<file path="src/rtl/clock_div_pkg.sv">
`default_nettype none
// +------------------------------------------------------------------+
// | clock_div_pkg                                                    |
// | Shared constants and helpers for the programmable clock dividers |
// | Rev 1.0 - initial release                                        |
// +------------------------------------------------------------------+
package clock_div_pkg;

   localparam int unsigned CLK_HZ        = 50000000;
   localparam int unsigned DIV_W_DEFAULT = 25;
   localparam int unsigned DEFAULT_DIV   = 25000000;

   // Half-period divisor producing a clk_out of the requested frequency.
   function automatic int unsigned div_for_hz(input int unsigned hz);
      if (hz == 0) begin
         return 0;
      end
      return CLK_HZ / (2 * hz);
   endfunction

endpackage : clock_div_pkg
`default_nettype wire

</file>
<file path="src/rtl/clock_div_channel.sv">
`default_nettype none
// +------------------------------------------------------------------+
// | clock_div_channel                                                |
// | One divider channel: 50% duty clk_out, tick strobe, shadow reload|
// | Rev 1.0 - initial release                                        |
// +------------------------------------------------------------------+
module clock_div_channel
   import clock_div_pkg::*;
#(
   parameter int          DIV_W       = DIV_W_DEFAULT,
   parameter int unsigned RESET_DIV   = DEFAULT_DIV
) (
   input  logic             input_clk,
   input  logic             rst_n,
   input  logic             sync,
   input  logic             en,
   input  logic             ld,
   input  logic [DIV_W-1:0] ld_div,
   output logic             clk_out,
   output logic             tick
);

   localparam logic [DIV_W-1:0] c_RESET_DIV = DIV_W'(RESET_DIV);

   logic [DIV_W-1:0] r_counter;
   logic [DIV_W-1:0] r_active_div;
   logic [DIV_W-1:0] r_shadow_div;
   logic             r_pending;
   logic             r_clk_out;
   logic             r_tick;

   logic             w_idle;
   logic             w_terminal;

   assign w_idle     = !en || (r_active_div == '0);
   assign w_terminal = (r_counter == (r_active_div - 1'b1));

   always_ff @(posedge input_clk) begin
      if (!rst_n) begin
         r_counter    <= '0;
         r_active_div <= c_RESET_DIV;
         r_shadow_div <= c_RESET_DIV;
         r_pending    <= 1'b0;
         r_clk_out    <= 1'b0;
         r_tick       <= 1'b0;
      end else begin
         r_tick <= 1'b0;
         if (sync) begin
            r_counter <= '0;
            r_clk_out <= 1'b0;
            if (r_pending) begin
               r_active_div <= r_shadow_div;
               r_pending    <= 1'b0;
            end
         end else if (w_idle) begin
            if (r_pending) begin
               r_active_div <= r_shadow_div;
               r_pending    <= 1'b0;
            end
         end else if (w_terminal) begin
            // Reload only at a half-period boundary so no runt phase appears.
            r_counter <= '0;
            r_clk_out <= ~r_clk_out;
            r_tick    <= 1'b1;
            if (r_pending) begin
               r_active_div <= r_shadow_div;
               r_pending    <= 1'b0;
            end
         end else begin
            r_counter <= r_counter + 1'b1;
         end

         // A same-edge write stays pending; the reload above used the old shadow.
         if (ld) begin
            r_shadow_div <= ld_div;
            r_pending    <= 1'b1;
         end
      end
   end

   assign clk_out = r_clk_out;
   assign tick    = r_tick;

endmodule : clock_div_channel
`default_nettype wire

</file>
<file path="src/rtl/clock_divider_multi.sv">
`default_nettype none
// +------------------------------------------------------------------+
// | clock_divider_multi                                              |
// | N-channel programmable clock divider / tick generator            |
// | Rev 1.0 - initial release                                        |
// +------------------------------------------------------------------+
module clock_divider_multi
   import clock_div_pkg::*;
#(
   parameter int          N_CH        = 4,
   parameter int          DIV_W       = 25,
   parameter int unsigned DEFAULT_DIV = clock_div_pkg::DEFAULT_DIV,
   localparam int         CH_W        = (N_CH > 1) ? $clog2(N_CH) : 1
) (
   input  logic             input_clk,
   input  logic             rst_n,
   input  logic             sync,
   input  logic [N_CH-1:0]  ch_en,
   input  logic             wr_en,
   input  logic [CH_W-1:0]  wr_ch,
   input  logic [DIV_W-1:0] wr_div,
   output logic [N_CH-1:0]  clk_out,
   output logic [N_CH-1:0]  tick
);

   logic [N_CH-1:0] w_ld;

   // Out-of-range channel indices match no entry, so such writes drop out.
   always_comb begin
      w_ld = '0;
      for (int i = 0; i < N_CH; i++) begin
         w_ld[i] = wr_en && (wr_ch == CH_W'(i));
      end
   end

   generate
      for (genvar gi = 0; gi < N_CH; gi++) begin : g_ch
         clock_div_channel #(
            .DIV_W     (DIV_W),
            .RESET_DIV (DEFAULT_DIV)
         ) u_channel (
            .input_clk (input_clk),
            .rst_n     (rst_n),
            .sync      (sync),
            .en        (ch_en[gi]),
            .ld        (w_ld[gi]),
            .ld_div    (wr_div),
            .clk_out   (clk_out[gi]),
            .tick      (tick[gi])
         );
      end
   endgenerate

endmodule : clock_divider_multi
`default_nettype wire

</file>
<file path="config.mk">
export PLATFORM = ihp-sg13g2
export DESIGN_NAME = clock_divider_multi
export DESIGN_NICKNAME = d
export VERILOG_FILES = /design/src/rtl/clock_div_pkg.sv /design/src/rtl/clock_div_channel.sv /design/src/rtl/clock_divider_multi.sv
export SDC_FILE = /design/constraint.sdc
export NUM_CORES = 1
export LEC_CHECK = 0
export ABC_AREA = 1
export BUFFER_PORTS_ARGS = -buffer_cell sg13g2_buf_4
export CELL_PAD_IN_SITES_DETAIL_PLACEMENT = 1
export CELL_PAD_IN_SITES_GLOBAL_PLACEMENT = 2
export CORE_MARGIN = 35
export CORE_UTILIZATION = 41
export DETAILED_ROUTE_END_ITERATION = 7
export PLACE_DENSITY_LB_ADDON = 0.1
export SYNTH_ARGS = -nofsm -noshare
export SYNTH_HDL_FRONTEND = slang
export SYNTH_SLANG_ARGS = --single-unit
</file>
<file path="constraint.sdc">
create_clock -name input_clk -period 3.05 [get_ports input_clk]
set_clock_uncertainty 0.05 [all_clocks]
set_input_delay 0.305 -clock input_clk [delete_from_list [all_inputs] [get_ports input_clk]]
set_output_delay 0.305 -clock input_clk [all_outputs]
set_load 0.03 [all_outputs]
</file>
==> impl_metrics.py, run 1 <==
metrics = {
    "worst_hold_path": {
        "worst_hold_path_type": "in -> reg",
    },
    "logic_synthesis": {
        "netlist_area_um2": 32970,
        "yosys_warnings": 1,
        "synth_cell_types": 27,
        "syn_inst": 2374,
        "syn_area_per_cell_um2": 13.89,
        "ys_seq_area_share_pct": 46.36,
        "ys_ff_latch": 312,
    },
    "cells_and_area": {
        "final_common_cell": "nand2_1",
        "layout.nets": 2894,
        "fill_cells": 5650,
        "stdcell_count": 2858,
        "n_antenna_cell": 0,
        "area_delta_synth_final_pct": 18.84,
        "ff_latch_area_um2": 15300,
        "mostFrequentLayoutCells": "nand2_1, inv_1, tiehi",
        "drive_gt1_share_pct": 14.14,
        "multi_input_area_um2": 14210,
    },
    "pwr": {
        "p_int_mw": 8.102,
        "power_frac_clock_pct": 36.9,
        "pwr-share-comb_pct": 6.0,
        "p_leak_nw": 2422,
        "sw_frac_of_total_pct": 17.03,
        "ir_drop_uv": 7566,
        "power.share.sequential_pct": 57.2,
        "p_per_area_nw_per_um2": 249.3,
        "p_switching_mw": 1.663,
    },
    "global_route": {
        "overflow": 0,
        "antenna_found_initial": 0,
        "use_metal3_pct": 10.92,
        "use_metal2_pct": 15.65,
        "grt_pass1_vias": 15790,
        "track_usage_pct": 6.534,
        "grt_max_degree": 9,
        "grt-busiest-layer": "Metal2",
        "grt_pass1_wl_mm": 100.8,
        "use_metal4_pct": 0,
    },
    "clock_tree": {
        "path_clk_slew_ns": 0.03,
        "clockBufferDepth": 3,
        "numCtsBuffers": 48,
        "htree_levels": 3,
        "clkSinkCount": 312,
        "cts_hold_buf": 0,
        "cts_tree": "done",
        "cts-root-buf": "buf_16",
        "clk_latency_ns": 0.28,
    },
    "detailed_routing": {
        "vias_per_cell": 5.217,
        "drtIter0Drc": 517,
        "drtPass1Iterations": 4,
        "wl_per_cell_um": 22.85,
        "vias": 14910,
        "wl_mm": 65.31,
        "drc_errors": 0,
        "antenna_left": 0,
    },
    "sta": {
        "hold_slack_ns": 0.1602,
        "min_period_ns": 2.932,
        "final-hold-violation-count": 0,
        "fin_crit_sh_pct": 96.13,
        "drv_slew": 0,
        "fmax_ghz": 0.3411,
        "fin_ws_ns": 0.1181,
        "tightest_slew_ns": 0.4544,
        "relSlewSlack_pct": 81.88,
        "grt_setup_unrepaired": "true",
        "drv_fanout": 0,
        "setup_viol": 0,
    },
    "die": {
        "initial_utilization_pct": 41.62,
        "dieHeight_um": 353.6,
        "dieArea_um2": 125000,
        "io_pins": 43,
        "core_area_um2": 79220,
        "rows": 74,
        "die_x_um": 353.6,
        "taps": 0,
    },
    "outcome": {
        "status": "complete, no violations",
    },
    "flow_run": {
        "drv_cap": 0,
    },
    "placed_design": {
        "routabilityCongestion": 0.4875,
        "hpwl_mm": 51.13,
        "pre_cts_slack_ns": -0.02099,
        "dp_cells": 2709,
        "port-buffer-count": 42,
    },
    "worst_setup_path": {
        "cp_max_fo": 8,
        "cp.required_ns": 3.15,
        "critPathArrivalTime_ns": 3.03,
        "end_kind": "flop",
        "rrSetupSlack_ns": 0.12,
        "crit_type": "reg -> reg",
        "startpoint_type": "flop",
    },
}
synthesized netlist by cell type, drive strengths merged:
cell type	number	share of area, %
nand2	506	12
inv	361	6.0
dfrbpq	312	46
nand3	262	7.2
nor2	201	4.5
buf	166	6.0
nor3	130	4.1
a21oi	113	3.1
o21ai	104	2.9
nor2b	78	2.5
xnor2	77	3.4
nand4	37	1.2
nor4	15	0.50
nand2b	4	0.11
xor2	3	0.13
and3	2	0.077
nand3b	2	0.077
tiehi	1	0.022
flip-flops by register name, summed over array words and instances (netlist names):
name                         count
g_ch.u_channel.r_shadow_div    100
g_ch.u_channel.r_counter       100
g_ch.u_channel.r_active_div    100
g_ch.u_channel.clk_out           4
g_ch.u_channel.r_pending         4
g_ch.u_channel.tick              4
kinds of logic after synthesis:
| logic type | after synthesis | share of synthesized area, % |
|---|---|---|
| buf+inv | 527 | 11.95 |
| compound gates | 217 | 5.971 |
| xor+xnor | 80 | 3.522 |
| simple gates | 1237 | 32.17 |
| flops | 312 | 46.36 |
| other cells | 1 | 0.02201 |
final timing paths:
path                                  endpoint  cells past startpoint                               from
max          g_ch[1].u_channel.r_active_div[2]                     24  g_ch[1].u_channel.r_active_div[1]
max reg2reg  g_ch[1].u_channel.r_active_div[2]                     24  g_ch[1].u_channel.r_active_div[1]
min reg2reg  g_ch[1].u_channel.r_shadow_div[0]                      2  g_ch[1].u_channel.r_shadow_div[0]
min          g_ch[2].u_channel.r_active_div[4]                      3                              rst_n
metal layers:
metal	wire, um	vias to the layer above
Metal1	-	8373
Metal4	430	0
Metal2	35990	6459
Metal5	0	-
Metal3	28890	77
cell type report:
cell class / count / area share, %
timing repair buffer: 290 / 8.192
sequential: 312 / 39.04
tie: 312 / 5.779
inverter: 361 / 5.052
multi-input combinational: 1534 / 36.26
clock buffer: 49 / 5.673
repair_timing:
action / in CTS / in global routing
resized for setup: 0 / 201
setup buffers: 1 / 104
setup endpoints to repair: 20 / 199
pin swaps: 1 / 68
through the flow:
step	utilization [%]	cell area [um^2]	TNS, ns	power (mW)
after floorplan	-	35220	0	6.001
after global placement	44.23	35040	0	6.123
after detailed placement	44.23	35040	-0.08510	6.137
after CTS	47.06	37280	0	9.751
after global routing	49.46	39180	-14.09	10.05
final	49.46	39180	0	9.768
worst max-delay path: stages, from the launching register on:
cell	delay [ns]
dfrbpq_2	0.19
nor2_2	0.09
nand4_1	0.17
nor3_2	0.15
nand4_1	0.18
nor3_2	0.15
nand4_1	0.18
nor3_2	0.14
buf_1	0.10
nand4_1	0.12
buf_4	0.11
nor3_2	0.10
nand4_1	0.15
buf_2	0.13
nand2_2	0.04
nand2_2	0.05
nand2_2	0.04
nand3_1	0.08
buf_4	0.10
nand2_2	0.06
nand2_2	0.10
buf_2	0.11
buf_8	0.09
nand2_2	0.03
nor2b_2	0.09
power by group through the flow:
stage | Sequential, mW | Combinational [mW] | Clock (mW)
6_report | 5.58 | 0.582 | 3.60
5_1_grt | 5.59 | 0.659 | 3.80
4_1_cts | 5.58 | 0.517 | 3.65
3_5_place_dp | 5.62 | 0.513 | 0
3_3_place_gp | 5.62 | 0.501 | 0
2_1_floorplan | 5.60 | 0.402 | 0
(Power assumes the default switching activity.)
==> inputs of run 2 (changes only) <==
- SYNTH_HIERARCHICAL: unset -> 1
==> run 2 against run 1 <==
Highest routed layer unchanged. Wire length decreased by 1.3%. Power is 2.9% lower. Synthesized cell count down 4.0%. Via count fell by 0.30%.
==> impl_metrics.py, run 2 <==
metrics = {
    "global_route": {
        "grt_pass1_wl_mm": 100.7,
        "overflow": 0,
        "grt-busiest-layer": "Metal2",
        "antenna_found_initial": 0,
        "track_usage_pct": 6.767,
        "grt_max_degree": 9,
        "use_metal2_pct": 16.94,
        "use_metal4_pct": 0.1993,
        "grt_pass1_vias": 15690,
        "use_metal3_pct": 10.53,
    },
    "pwr": {
        "p_per_area_nw_per_um2": 248.9,
        "p_leak_nw": 2237,
        "pwr-share-comb_pct": 5.9,
        "sw_frac_of_total_pct": 17.08,
        "p_int_mw": 7.862,
        "p_switching_mw": 1.620,
        "ir_drop_uv": 4704,
        "power_frac_clock_pct": 35.3,
        "power.share.sequential_pct": 58.8,
    },
    "worst_setup_path": {
        "end_kind": "flop",
        "startpoint_type": "flop",
        "critPathCapture": "g_ch[2].u_channel/r_active_div[2]",
        "cpMostUsedCell": "nor3_2",
        "cpMaxStageDelayCell": "nand4_1",
        "crit_buf_inv": 7,
        "worst_r2r_path_depth": 26,
        "crit_start": "g_ch[2].u_channel/r_active_div[1]",
        "cp_max_fo": 8,
        "path_delay_family": "simple AND/OR/NAND/NOR gates",
        "cp.depth": 26,
        "critPathArrivalTime_ns": 3.03,
        "rrSetupSlack_ns": 0.17,
        "r2r-start": "g_ch[2].u_channel/r_active_div[1]",
        "max_stage_delay_ns": 0.21,
        "r2r_end": "g_ch[2].u_channel/r_active_div[2]",
        "crit_type": "reg -> reg",
        "cp.required_ns": 3.20,
    },
    "clock_tree": {
        "cts-root-buf": "buf_8",
        "numCtsBuffers": 48,
        "htree_levels": 3,
        "clk_latency_ns": 0.32,
        "clkSinkCount": 312,
        "cts_tree": "done",
        "path_clk_slew_ns": 0.03,
        "cts_hold_buf": 0,
        "clockBufferDepth": 3,
    },
    "logic_synthesis": {
        "syn_inst": 2280,
        "synth_common_cells": "nand2_1, inv_1, dfrbpq_1",
        "netlist_area_um2": 31560,
        "synth.most_common_cell": "nand2_1",
        "yosys_most_used_dff": "dfrbpq_1",
        "ys_ff_latch": 312,
        "synth_cell_types": 26,
        "netlist_top_cells_area": "dfrbpq_1, nand2_1, nand3_1, inv_1, nor2_1",
        "netlist.area_leader.share_pct": 48.42,
        "synth_top_area_cell": "dfrbpq_1",
        "syn_area_per_cell_um2": 13.84,
        "ys_seq_area_share_pct": 48.42,
        "yosys_warnings": 7,
    },
    "sta": {
        "tightest_slew_ns": 0.2511,
        "hold_slack_ns": 0.1281,
        "fmax_ghz": 0.3472,
        "fin_crit_sh_pct": 94.44,
        "fin_ws_ns": 0.1695,
        "final-hold-violation-count": 0,
        "relSlewSlack_pct": 89.99,
        "min_period_ns": 2.881,
        "drv_slew": 0,
        "setup_viol": 0,
        "fin_tns_setup_ns": 0,
        "drv_fanout": 0,
        "grt_setup_unrepaired": "true",
    },
    "outcome": {
        "status": "complete, no violations",
    },
    "detailed_routing": {
        "wl_mm": 64.43,
        "wl_per_cell_um": 22.84,
        "drtIter0Drc": 469,
        "antenna_left": 0,
        "vias": 14870,
        "vias_per_cell": 5.269,
        "drtPass1Iterations": 4,
        "drc_errors": 0,
    },
    "die": {
        "dieArea_um2": 120700,
        "rows": 72,
        "io_pins": 43,
        "core_area_um2": 75380,
        "dieHeight_um": 347.5,
        "die_x_um": 347.5,
        "initial_utilization_pct": 41.87,
        "taps": 0,
    },
    "worst_hold_path": {
        "worst_hold_path_type": "in -> reg",
        "hp-start": "rst_n",
    },
    "cells_and_area": {
        "reg_top3": "g_ch.u_channel/r_active_div: 100 flops, g_ch.u_channel/r_counter: 100 flops, g_ch.u_channel/r_shadow_div: 100 flops",
        "drive_gt1_share_pct": 10.63,
        "mostFrequentLayoutCells": "nand2_1, inv_1, tiehi",
        "postLayoutCellArea_um2": 38100,
        "fill_cells": 5382,
        "area_delta_synth_final_pct": 20.72,
        "layout.nets": 2857,
        "ff_latch_area_um2": 15300,
        "multi_input_area_um2": 13790,
        "n_antenna_cell": 0,
        "final_common_cell": "nand2_1",
    },
    "placed_design": {
        "port-buffer-count": 42,
        "hpwl_mm": 50.65,
        "routabilityCongestion": 0.4901,
        "place_area_um2": 34530,
        "pre_cts_slack_ns": 0.01475,
    },
    "flow_run": {
        "drv_cap": 0,
    },
}
-- run 2: cell types whose count changed in the layout (fill, tap and decap cells not counted), sizes merged, moves of 5 or more --
cell	before	now
nand2b	4	12
nor3	130	141
a21oi	113	108
inv	361	326
nand2	506	514
nor4	15	8
buf	339	321
xnor2	77	64
-- run 2: logic make-up after synthesis --
| logic type | synth area share, % |
|---|---|
| flops | 48.42 |
| buf+inv | 8.433 |
| xor+xnor | 2.943 |
| other cells | 0.09198 |
| simple gates | 33.90 |
| compound gates | 6.208 |
-- run 2: repair_timing --
item,CTS,global route
setup buffers,1,100
pin swaps,1,58
gates resized for setup,0,141
setup endpoints to repair,8,191
-- run 2: worst register-to-register path: cells and delay by family (launching register included) --
family | cells | stage delay, ns
DFF | 1 | 0.19
buffers and inverters | 7 | 0.63
and+or+nand+nor | 19 | 1.86
-- run 2: routing by layer --
metal   routed length (um)  part of all wire (%)
Metal2               37140                    58
Metal3               26190                    41
Metal4                1108                   1.7
Metal5                   0                     0
-- run 2: area by class of cell --
cell class | count | area share, %
sequential | 312 | 40.14
multi-input combinational | 1550 | 36.20
timing repair buffer | 272 | 7.662
tie | 312 | 5.943
clock buffer | 49 | 5.319
inverter | 326 | 4.738
-- run 2: worst min path at each step --
stage | end | slack [ns] | depth (start not counted)
floorplan | g_ch[0].u_channel/r_shadow_div[11] | 0.22 | 2
global placement | g_ch[0].u_channel/r_shadow_div[22] | 0.23 | 2
detailed placement | g_ch[2].u_channel/r_shadow_div[24] | 0.23 | 2
CTS | g_ch[2].u_channel/r_active_div[21] | 0.1 | 2
global route | g_ch[2].u_channel/r_active_div[21] | 0.09 | 2
finish | g_ch[2].u_channel/r_active_div[21] | 0.13 | 2
-- run 2: power by group through the flow --
stage | clock network (mW) | registers (mW) | logic (mW)
after CTS | 3.39 | 5.58 | 0.506
after global routing | 3.55 | 5.58 | 0.641
after global placement | 0 | 5.62 | 0.491
final | 3.34 | 5.58 | 0.564
after detailed placement | 0 | 5.62 | 0.503
after floorplan | 0 | 5.60 | 0.355
-- run 2: stage by stage --
stage               power (mW)  cells  utilization, %
floorplan                5.956   2588               -
global placement         6.109   2672           45.80
detailed placement       6.123   2672           45.80
CTS                      9.472   2722           48.50
global route             9.774   2821           50.55
finish                   9.484   2821           50.55
